$ cat src/rtl/cpu_pkg.sv
`default_nettype none
// ============================================================================
//  Module   : cpu_pkg
//  Brief    : Shared constants and helpers for the CPU front end (fetch stage)
//  Revision : 1.0 - initial release
// ============================================================================
package cpu_pkg;

   // Default program-counter field width seen by the rest of the pipeline
   localparam int PC_W      = 32;
   // Instruction memory depth in words; program counters count modulo this
   localparam int MEM_DEPTH = 128;
   // Instruction word width
   localparam int INST_W    = 32;
   // Instruction used as a pipeline bubble
   localparam logic [INST_W-1:0] NOP_INST = 32'h0000_0000;
   // Number of bits actually needed to index the instruction memory
   localparam int PC_IDX_W  = (MEM_DEPTH > 1) ? $clog2(MEM_DEPTH) : 1;

   // Word-index increment that wraps from depth-1 back to 0. Written against
   // the depth rather than a bit width so non-power-of-two memories also wrap.
   function automatic int unsigned wrap_inc(input int unsigned idx,
                                            input int unsigned depth);
      return ((idx + 32'd1) >= depth) ? 32'd0 : (idx + 32'd1);
   endfunction

endpackage
`default_nettype wire

$ cat src/rtl/fetch_unit_pc_reg.sv
`default_nettype none
// ============================================================================
//  Module   : pc_reg
//  Brief    : Program counter of the fetch stage. Holds the next index to
//             fetch plus the index/validity of the request currently being
//             answered by the memory, and selects the index presented to the
//             instruction memory (reset, redirect, stall replay or sequential).
//  Revision : 1.0 - initial release
// ============================================================================
module pc_reg #(
   parameter int PC_W      = 32,
   parameter int MEM_DEPTH = 128,
   parameter int RESET_PC  = 0,
   parameter int IDX_W     = (MEM_DEPTH > 1) ? $clog2(MEM_DEPTH) : 1
) (
   input  logic             clk,
   input  logic             rst,
   input  logic             stall,
   input  logic             redirect,
   input  logic [PC_W-1:0]  redirect_pc,
   output logic [IDX_W-1:0] fetch_idx,
   output logic [IDX_W-1:0] req_idx,
   output logic             req_valid
);
   import cpu_pkg::*;

   localparam logic [PC_W-1:0]  c_depth     = PC_W'(MEM_DEPTH);
   localparam logic [IDX_W-1:0] c_reset_idx = IDX_W'(RESET_PC % MEM_DEPTH);

   logic [PC_W-1:0]  w_target_mod;
   logic [IDX_W-1:0] w_target;
   logic [IDX_W-1:0] w_target_inc;
   logic [IDX_W-1:0] w_pc_inc;
   logic [IDX_W-1:0] r_pc;
   logic [IDX_W-1:0] r_req_idx;
   logic             r_req_valid;

   // Redirect targets arrive as full-width PCs; fold them into the memory range
   assign w_target_mod = redirect_pc % c_depth;
   assign w_target     = w_target_mod[IDX_W-1:0];

   // After the modulo the high bits are always zero and are intentionally dropped
   generate
      if (PC_W > IDX_W) begin : g_target_hi
         logic w_unused_target_hi;
         assign w_unused_target_hi = |w_target_mod[PC_W-1:IDX_W];
      end
   endgenerate

   // Sequential successors, wrapping at the end of memory
   assign w_pc_inc     = IDX_W'(wrap_inc(32'(r_pc), MEM_DEPTH));
   assign w_target_inc = IDX_W'(wrap_inc(32'(w_target), MEM_DEPTH));

   // Memory address mux: reset, then redirect, then stall replay, else sequential
   always_comb begin
      fetch_idx = r_pc;
      if (rst) begin
         fetch_idx = c_reset_idx;
      end else if (redirect) begin
         fetch_idx = w_target;
      end else if (stall) begin
         // Re-read the request in flight so inst_in stays stable while held
         fetch_idx = r_req_idx;
      end
   end

   // PC and in-flight request tracking; redirect overrides stall
   always_ff @(posedge clk) begin
      if (rst) begin
         r_pc        <= c_reset_idx;
         r_req_idx   <= '0;
         r_req_valid <= 1'b0;
      end else if (redirect) begin
         r_req_idx   <= w_target;
         r_req_valid <= 1'b1;
         r_pc        <= w_target_inc;
      end else if (!stall) begin
         r_req_idx   <= r_pc;
         r_req_valid <= 1'b1;
         r_pc        <= w_pc_inc;
      end
   end

   assign req_idx   = r_req_idx;
   assign req_valid = r_req_valid;

endmodule
`default_nettype wire

$ cat src/rtl/fetch_unit.sv
`default_nettype none
// ============================================================================
//  Module   : fetch_unit
//  Brief    : Instruction-fetch stage in front of a synchronous instruction
//             memory. Drives the memory word index, pairs each returned
//             instruction with the PC that fetched it and presents both to
//             decode through the IF/ID register, honouring stalls and
//             branch/jump redirects.
//  Revision : 1.0 - initial release
// ============================================================================
module fetch_unit #(
   parameter int PC_W      = cpu_pkg::PC_W,
   parameter int MEM_DEPTH = cpu_pkg::MEM_DEPTH,
   parameter int RESET_PC  = 0
) (
   input  logic                       clk,
   input  logic                       rst,
   input  logic                       stall,
   input  logic                       redirect,
   input  logic [PC_W-1:0]            redirect_pc,
   output logic [PC_W-1:0]            pc_out,
   input  logic [cpu_pkg::INST_W-1:0] inst_in,
   output logic [cpu_pkg::INST_W-1:0] id_inst,
   output logic [PC_W-1:0]            id_pc,
   output logic [PC_W-1:0]            id_pc_plus1,
   output logic                       id_valid
);
   import cpu_pkg::*;

   localparam int c_idx_w = (MEM_DEPTH > 1) ? $clog2(MEM_DEPTH) : 1;

   logic [c_idx_w-1:0] w_fetch_idx;
   logic [c_idx_w-1:0] w_req_idx;
   logic               w_req_valid;
   logic [c_idx_w-1:0] w_id_pc_inc;

   logic [INST_W-1:0]  r_id_inst;
   logic [c_idx_w-1:0] r_id_pc;
   logic               r_id_valid;

   pc_reg #(
      .PC_W      (PC_W),
      .MEM_DEPTH (MEM_DEPTH),
      .RESET_PC  (RESET_PC),
      .IDX_W     (c_idx_w)
   ) u_pc_reg (
      .clk         (clk),
      .rst         (rst),
      .stall       (stall),
      .redirect    (redirect),
      .redirect_pc (redirect_pc),
      .fetch_idx   (w_fetch_idx),
      .req_idx     (w_req_idx),
      .req_valid   (w_req_valid)
   );

   // Index fields are zero-extended so bits above the memory range read 0
   assign pc_out = PC_W'(w_fetch_idx);

   // IF/ID register: bubble on redirect, hold on stall, else capture memory data
   always_ff @(posedge clk) begin
      if (rst) begin
         r_id_inst  <= NOP_INST;
         r_id_pc    <= '0;
         r_id_valid <= 1'b0;
      end else if (redirect) begin
         // Wrong-path instruction is squashed; id_pc is left as it was
         r_id_inst  <= NOP_INST;
         r_id_valid <= 1'b0;
      end else if (!stall) begin
         // Memory data is meaningless until the first request has been issued
         r_id_inst  <= w_req_valid ? inst_in : NOP_INST;
         r_id_pc    <= w_req_idx;
         r_id_valid <= w_req_valid;
      end
   end

   assign w_id_pc_inc = c_idx_w'(wrap_inc(32'(r_id_pc), MEM_DEPTH));

   assign id_inst     = r_id_inst;
   assign id_pc       = PC_W'(r_id_pc);
   assign id_pc_plus1 = PC_W'(w_id_pc_inc);
   assign id_valid    = r_id_valid;

endmodule
`default_nettype wire

$ cat config.mk
export PLATFORM = asap7
export DESIGN_NAME = fetch_unit
export DESIGN_NICKNAME = d
export VERILOG_FILES = /design/src/rtl/cpu_pkg.sv /design/src/rtl/fetch_unit_pc_reg.sv /design/src/rtl/fetch_unit.sv
export SDC_FILE = /design/constraint.sdc
export NUM_CORES = 1
export LEC_CHECK = 0
export ABC_AREA = 1
export BUFFER_PORTS_ARGS = -buffer_cell BUFx2_ASAP7_75t_R
export CAP_MARGIN = 15
export CORE_MARGIN = 3
export CORE_UTILIZATION = 45
export CORNER = BC
export DETAILED_ROUTE_END_ITERATION = 6
export HOLD_SLACK_MARGIN = 15.0
export PLACE_DENSITY = 0.8
export REMOVE_ABC_BUFFERS = 1
export SYNTH_ARGS = -nofsm -noshare
export SYNTH_HDL_FRONTEND = slang
export SYNTH_SLANG_ARGS = --single-unit
$ cat constraint.sdc
# times in ps, capacitances in fF
create_clock -name clk -period 200 [get_ports clk]
set_clock_uncertainty 15 [all_clocks]
set_input_delay 20 -clock clk [delete_from_list [all_inputs] [get_ports clk]]
set_output_delay 20 -clock clk [all_outputs]
set_load 10 [all_outputs]
==> results of run 1 <==
==> per-stage QoR <==
| stage | setup WS (ps) | instance area, um2 | utilization |
|---|---|---|---|
| CTS | -27.48 | 61.91 | 0.6341 |
| floorplan | -13.23 | 41.22 | - |
| detailed placement | 13.88 | 51.28 | 0.5252 |
| global route | -32.69 | 65.81 | 0.6741 |
| global placement | 14.79 | 51.28 | 0.5252 |
| finish | -23.98 | 65.81 | 0.6741 |
==> kinds of logic (layout without fill, tap and decap cells) <==
family,after synthesis,in the layout,share of synthesized area
buffers and inverters,158,352,0.2350
AO/OA/AOI/OAI,85,85,0.2181
AND/OR/NAND/NOR,76,76,0.1678
flip-flops,55,55,0.3502
XOR/XNOR,8,8,0.02802
other,1,75,0.0009551
==> where the power goes <==
| part | internal (uW) | leakage [uW] | switching [uW] | total (uW) |
|---|---|---|---|---|
| Clock | 57.6 | 0.000429 | 139 | 197 |
| Combinational | 144 | 0.0299 | 270 | 414 |
| Sequential | 432 | 0.00897 | 7.88 | 440 |
==> how the worst max path moves through the flow <==
stage                from             end  cells after the start
2_1_floorplan  r_id_pc[0]  id_pc_plus1[5]                      5
3_3_place_gp        stall       pc_out[2]                      6
3_5_place_dp        stall       pc_out[3]                      6
4_1_cts        r_id_pc[0]  id_pc_plus1[5]                      6
5_1_grt        r_id_pc[1]  id_pc_plus1[5]                      6
6_report       r_id_pc[1]  id_pc_plus1[5]                      6
==> worst reg2reg max path, stage delays in order, from the launching register on <==
cell and delay [ps]:
DFFHQNx1 51, NOR2x2 36, AO22x1 31, BUFx2 14
AND3x2 19, BUFx2 13
==> final cells by class <==
cell class / count / area share
clock buffer: 7 / 0.008418
clock inverter: 1 / 0.001551
inverter: 63 / 0.04564
multi-input combinational: 169 / 0.2882
sequential: 55 / 0.2437
tap: 72 / 0.03190
tie: 75 / 0.04984
timing repair buffer: 281 / 0.3307
==> Yosys cell counts (all sizes together) (4+ instances only) <==
library cell / n / area [um2]
AO22: 36 / 4.724
INV: 63 / 2.945
AND2: 10 / 0.9331
AO21: 12 / 1.050
BUF: 95 / 7.815
NAND2: 11 / 1.079
OA21: 19 / 1.939
NOR2: 16 / 1.633
OAI21: 4 / 0.4666
DFFHQN: 55 / 16.04
AOI21: 9 / 1.050
XOR2: 7 / 1.123
AND3: 34 / 3.383
==> timing repair <==
| item | CTS | global route |
|---|---|---|
| hold buffers | 113 | 49 |
| setup buffers | 12 | 3 |
| hold endpoints to repair | 54 | 18 |
| endpoints found under the setup margin | 11 | 11 |
| gates resized for setup | 31 | 6 |
| pin swaps | 5 | 4 |
==> routing by layer <==
metal,track usage,share of wire,up-vias
M4,0.04318,0.13,122
M3,0.1310,0.48,304
M6,0,0,0
M5,0.04839,0.12,0
M7,0,0,-
M2,0.09126,0.27,2096
M1,-,-,1614
==> sequential cells by signal, summed over array words and instances (netlist names) <==
signal              count
r_id_pc                 7
u_pc_reg.req_valid      1
id_valid                1
u_pc_reg.req_idx        7
u_pc_reg.r_pc           7
id_inst                32
==> flow_metrics.tcl, run 1 <==
set metrics [dict create \
    wl_m3_um 729 \
    power_density_nw_per_um2 15970 \
    fp.dieW_um 16.09 \
    synth_area_per_cell_um2 0.1196 \
    cts.sinks 55 \
    synth_area_um2 45.80 \
    gp_congestion 0.5458 \
    multi_input_area_um2 18.97 \
    critPathBufInv 1 \
    wirelength_mm 1.531 \
    syn_to_final_growth_pct 43.71 \
    grt_pass1_vias 3842 \
    worstPathArrival_ps 189 \
    finalSetupTns_ps -90.29 \
    pin_count 197 \
    reg2reg_setup_slack_ps 14 \
    finalMaxSlewViolations 0 \
    nets 718 \
    hp-class "in -> reg" \
    postLayoutSetupSlackWorst_ps -23.98 \
    timing.hold.ws_ps 14.37 \
    drt-m2-wl_um 415 \
    wl_m4_um 203 \
    total_power_uw 1051 \
    ant_nets 0 \
    drive_gt1_frac 0.5730 \
    min_period_ps 224.0 \
    clk_pin_slew_worst_paths_ps 37 \
    netlist_instances 383 \
    drc_errors 0 \
    synth_ff_type "DFFHQNx1" \
    synth-warning-count 1 \
    mostFrequentLayoutCells "BUFx2, TIELOx1, DFFHQNx1" \
    place_hpwl_mm 1.071 \
    hold_depth 6 \
    leakage_uw 0.03935 \
    r2r-end "id_inst[7]" \
    ys_ff_latch 55 \
    start_kind "flop" \
    min_to "u_pc_reg.r_pc[2]" \
    grt_max_degree 35 \
    critPathMaxFanout 3 \
    slowest_stage "DFFHQNx1" \
    violations "negative setup slack" \
    layout_commonest_cell "BUFx2" \
    seq_area_um2 16.04 \
    end_kind "output port" \
    crit_top_cell "NOR2x1" \
    rsz0062_at_grt "true" \
    port_buffers 96 \
    ir_worst_vdd_mv 6.653 \
    die_y_um 16.09 \
    tightestPinTransition_ps 74.28 \
    root_buffer "BUFx2" \
    setup_viol 8 \
    async_reset_ff_frac 0 \
    final_cells 723 \
    clock_path_buffers 2 \
    yosysSeqAreaShare 0.3502 \
    status "finished, violations left" \
    relSlewSlack 0.7679 \
    final-hold-violation-count 0 \
    clk_latency_ps 45 \
    routedWlPerCell_um 2.118 \
    h-tree-depth 2 \
    globalRoute.totalOverflow 0 \
    fillers 451 \
    hp-start "stall" \
    fp.dieArea_um2 258.8 \
    crit_family "simple AND/OR/NAND/NOR gates" \
    fin_crit_sh 1.120 \
    drtPass1Iterations 4 \
    worst_path_largest_cell_delay_ps 45 \
    place_inst 539 \
    num_rows 36 \
    reg2reg_depth 5 \
    max_freq_mhz 4465 \
    cts_buffers 5 \
    dr.first_iter.drc_count 111 \
    vias_per_cell 5.721 \
    grt_pass1_wl_mm 2.074 \
    worstPathRequired_ps 165 \
    start_util 0.4691 \
    track_usage 0.06372 \
    critPathKind "reg -> out" \
    r2r_start "u_pc_reg.req_valid" \
    yosysUniqueCellTypes 33 \
    path_cells "NOR2x1 > NAND2x1 > NOR2x1 > AND2x2 > XOR2x2 > BUFx6f" \
    drv_cap 0 \
    diodes 0 \
    tritoncts "built" \
    num_vias 4136 \
    core_um2 97.63 \
]
Power figures use the tool's default switching activity.
==> run 2: changes to the inputs <==
- SETUP_SLACK_MARGIN: not set -> 40.0
==> run 2 against run 1 <==
Net effect: the flow still finishes with violations (negative setup slack); via count increased by 0.34%; routed wire length up 5.5%; sequential cell count stayed put; die area stayed put; total power up 3.1%; critical path depth stayed put; combinational power rose by 7.2%; register-to-register slack better by 13 ps; worst hold slack gained 1.0 ps; cell area rose by 3.3%; worst setup slack gained 1.5 ps; global-route usage increased by 0.21 points; critical path type unchanged.
==> flow_metrics.tcl, run 2 (same netlist as run 1, synthesis figures left out) <==
set metrics [dict create \
    p_int_uw 655.9 \
    wl_m4_um 220 \
    postLayoutSetupSlackWorst_ps -22.48 \
    netSwitchingPower_uw 427.7 \
    final_cells 725 \
    fp.dieW_um 16.09 \
    reg2reg_depth 8 \
    core_um2 97.63 \
    finalMaxSlewViolations 0 \
    grt_max_degree 35 \
    hp-class "in -> reg" \
    min_to "id_inst[23]" \
    clock_path_buffers 2 \
    drive_gt1_frac 0.5850 \
    min_period_ps 222.5 \
    nets 720 \
    root_buffer "BUFx2" \
    drv_cap 0 \
    worst-path-stages 6 \
    path_cells "NOR2x1 > NAND2x1 > NOR2x1 > AND2x2 > XOR2x2 > BUFx6f" \
    port_buffers 96 \
    die_y_um 16.09 \
    start_kind "flop" \
    relSlewSlack 0.8395 \
    critPathKind "reg -> out" \
    utilization 0.6962 \
    crit_family "simple AND/OR/NAND/NOR gates" \
    leakage_uw 0.04208 \
    vias_per_cell 5.724 \
    violations "negative setup slack" \
    clk_pin_slew_worst_paths_ps 39 \
    fin_crit_sh 1.112 \
    largest_register_ffs 32 \
    drt-m2-wl_um 403 \
    start_util 0.4691 \
    worst_path_largest_cell_delay_ps 45 \
    setup_viol 9 \
    r2r_start "u_pc_reg.r_pc[0]" \
    cts.sinks 55 \
    r2r-end "u_pc_reg.r_pc[5]" \
    slowest_stage "DFFHQNx1" \
    layout_commonest_cell "BUFx2" \
    pwr-share-comb 0.410 \
    max_freq_mhz 4495 \
    hold_depth 6 \
    tightestPinTransition_ps 51.37 \
    final-hold-violation-count 0 \
    wl_m3_um 794 \
    place_inst 539 \
    dp_slack_ps 13.88 \
    drc_errors 0 \
    swShare 0.3947 \
    reg2reg_setup_slack_ps 27 \
    hp-start "inst_in[23]" \
    crit_top_cell "NOR2x1" \
    power_density_nw_per_um2 15940 \
    pin_count 197 \
    drtPass1Iterations 4 \
    syn_to_final_growth_pct 48.42 \
    worstPathArrival_ps 187 \
    routedWlPerCell_um 2.228 \
    mostFrequentLayoutCells "BUFx2, TIELOx1, BUFx3" \
    place_hpwl_mm 1.071 \
    status "finished, violations left" \
    critPathMaxFanout 3 \
    num_vias 4150 \
    track_usage 0.06579 \
    grt_pass1_vias 3930 \
    finalSetupTns_ps -91.65 \
    end_kind "output port" \
    ant_nets 0 \
    ir_worst_vdd_mv 6.977 \
    critPathBufInv 1 \
    num_rows 36 \
    worstPathRequired_ps 165 \
    seqPwrFrac 0.407 \
    clk_latency_ps 45 \
    grt_pass1_wl_mm 2.152 \
    h-tree-depth 2 \
    timing.hold.ws_ps 15.37 \
    rsz0062_at_grt "true" \
    diodes 0 \
    wirelength_mm 1.615 \
    gp_congestion 0.5458 \
    fp.dieArea_um2 258.8 \
    clock_power_share 0.183 \
    dr.first_iter.drc_count 78 \
    globalRoute.totalOverflow 0 \
    cts_buffers 5 \
    tritoncts "built" \
]
[run 2: cell types whose count changed in the layout (fill, tap and decap cells not counted), moves of 2 or more]
cell / before / now
INVx2: 6 / 12
BUFx12f: 0 / 2
BUFx3: 20 / 62
INVx1: 54 / 47
BUFx6f: 13 / 24
BUFx2: 253 / 200
[run 2: worst max-delay path by stage]
| stage | startpoint | end | slack [ps] |
|---|---|---|---|
| after global placement | stall | pc_out[2] | 15 |
| after detailed placement | stall | pc_out[3] | 14 |
| after floorplan | r_id_pc[0] | id_pc_plus1[5] | -13 |
| after global routing | r_id_pc[0] | id_pc_plus1[6] | -32 |
| final | r_id_pc[1] | id_pc_plus1[5] | -22 |
| after CTS | r_id_pc[0] | id_pc_plus1[5] | -27 |
[run 2: layer usage]
layer,up-vias,track usage,share of wire
M1,1619,-,-
M2,2068,0.09341,0.25
M3,344,0.1346,0.49
M4,119,0.04706,0.14
M5,0,0.04930,0.12
M6,0,0,0
M7,-,0,0
[run 2: power by group through the flow]
stage                     Combinational, uW  Sequential [uW]  Clock, uW
final                                   444              441        198
after global routing                    458              442        208
after floorplan                         258              458          0
after CTS                               403              440        197
after global placement                  322              456          0
after detailed placement                324              456          0
[run 2: stage by stage]
step / cell area [um2] / total power (uW)
6_report: 67.97 / 1084
5_1_grt: 67.97 / 1107
4_1_cts: 62.94 / 1040
3_5_place_dp: 51.28 / 780.1
3_3_place_gp: 51.28 / 778.3
2_1_floorplan: 41.22 / 716.0
[run 2: cell type report]
cell class	count	area, um2
Clock buffer	7	0.5540
Clock inverter	1	0.1021
Fill cell	427	29.66
Inverter	63	3.135
Multi-Input combinational cell	170	19.17
Sequential cell	55	16.04
Tap cell	72	2.100
Tie cell	75	3.281
Timing Repair Buffer	282	23.59
[run 2: repair_timing]
item | 4_1_cts | 5_1_grt
endpoints found under the hold margin | 54 | 31
resized for setup | 64 | 54
endpoints found under the setup margin | 21 | 82
setup buffers | 14 | 10
pin swaps | 6 | 12
hold buffers | 113 | 40
gates cloned | 0 | 1
[run 2: tightest hold or removal path: stages]
cell,delay [ps]
BUFx2,10
BUFx2,12
BUFx2,12
BUFx2,12
AO22x1,13
AND3x2,11
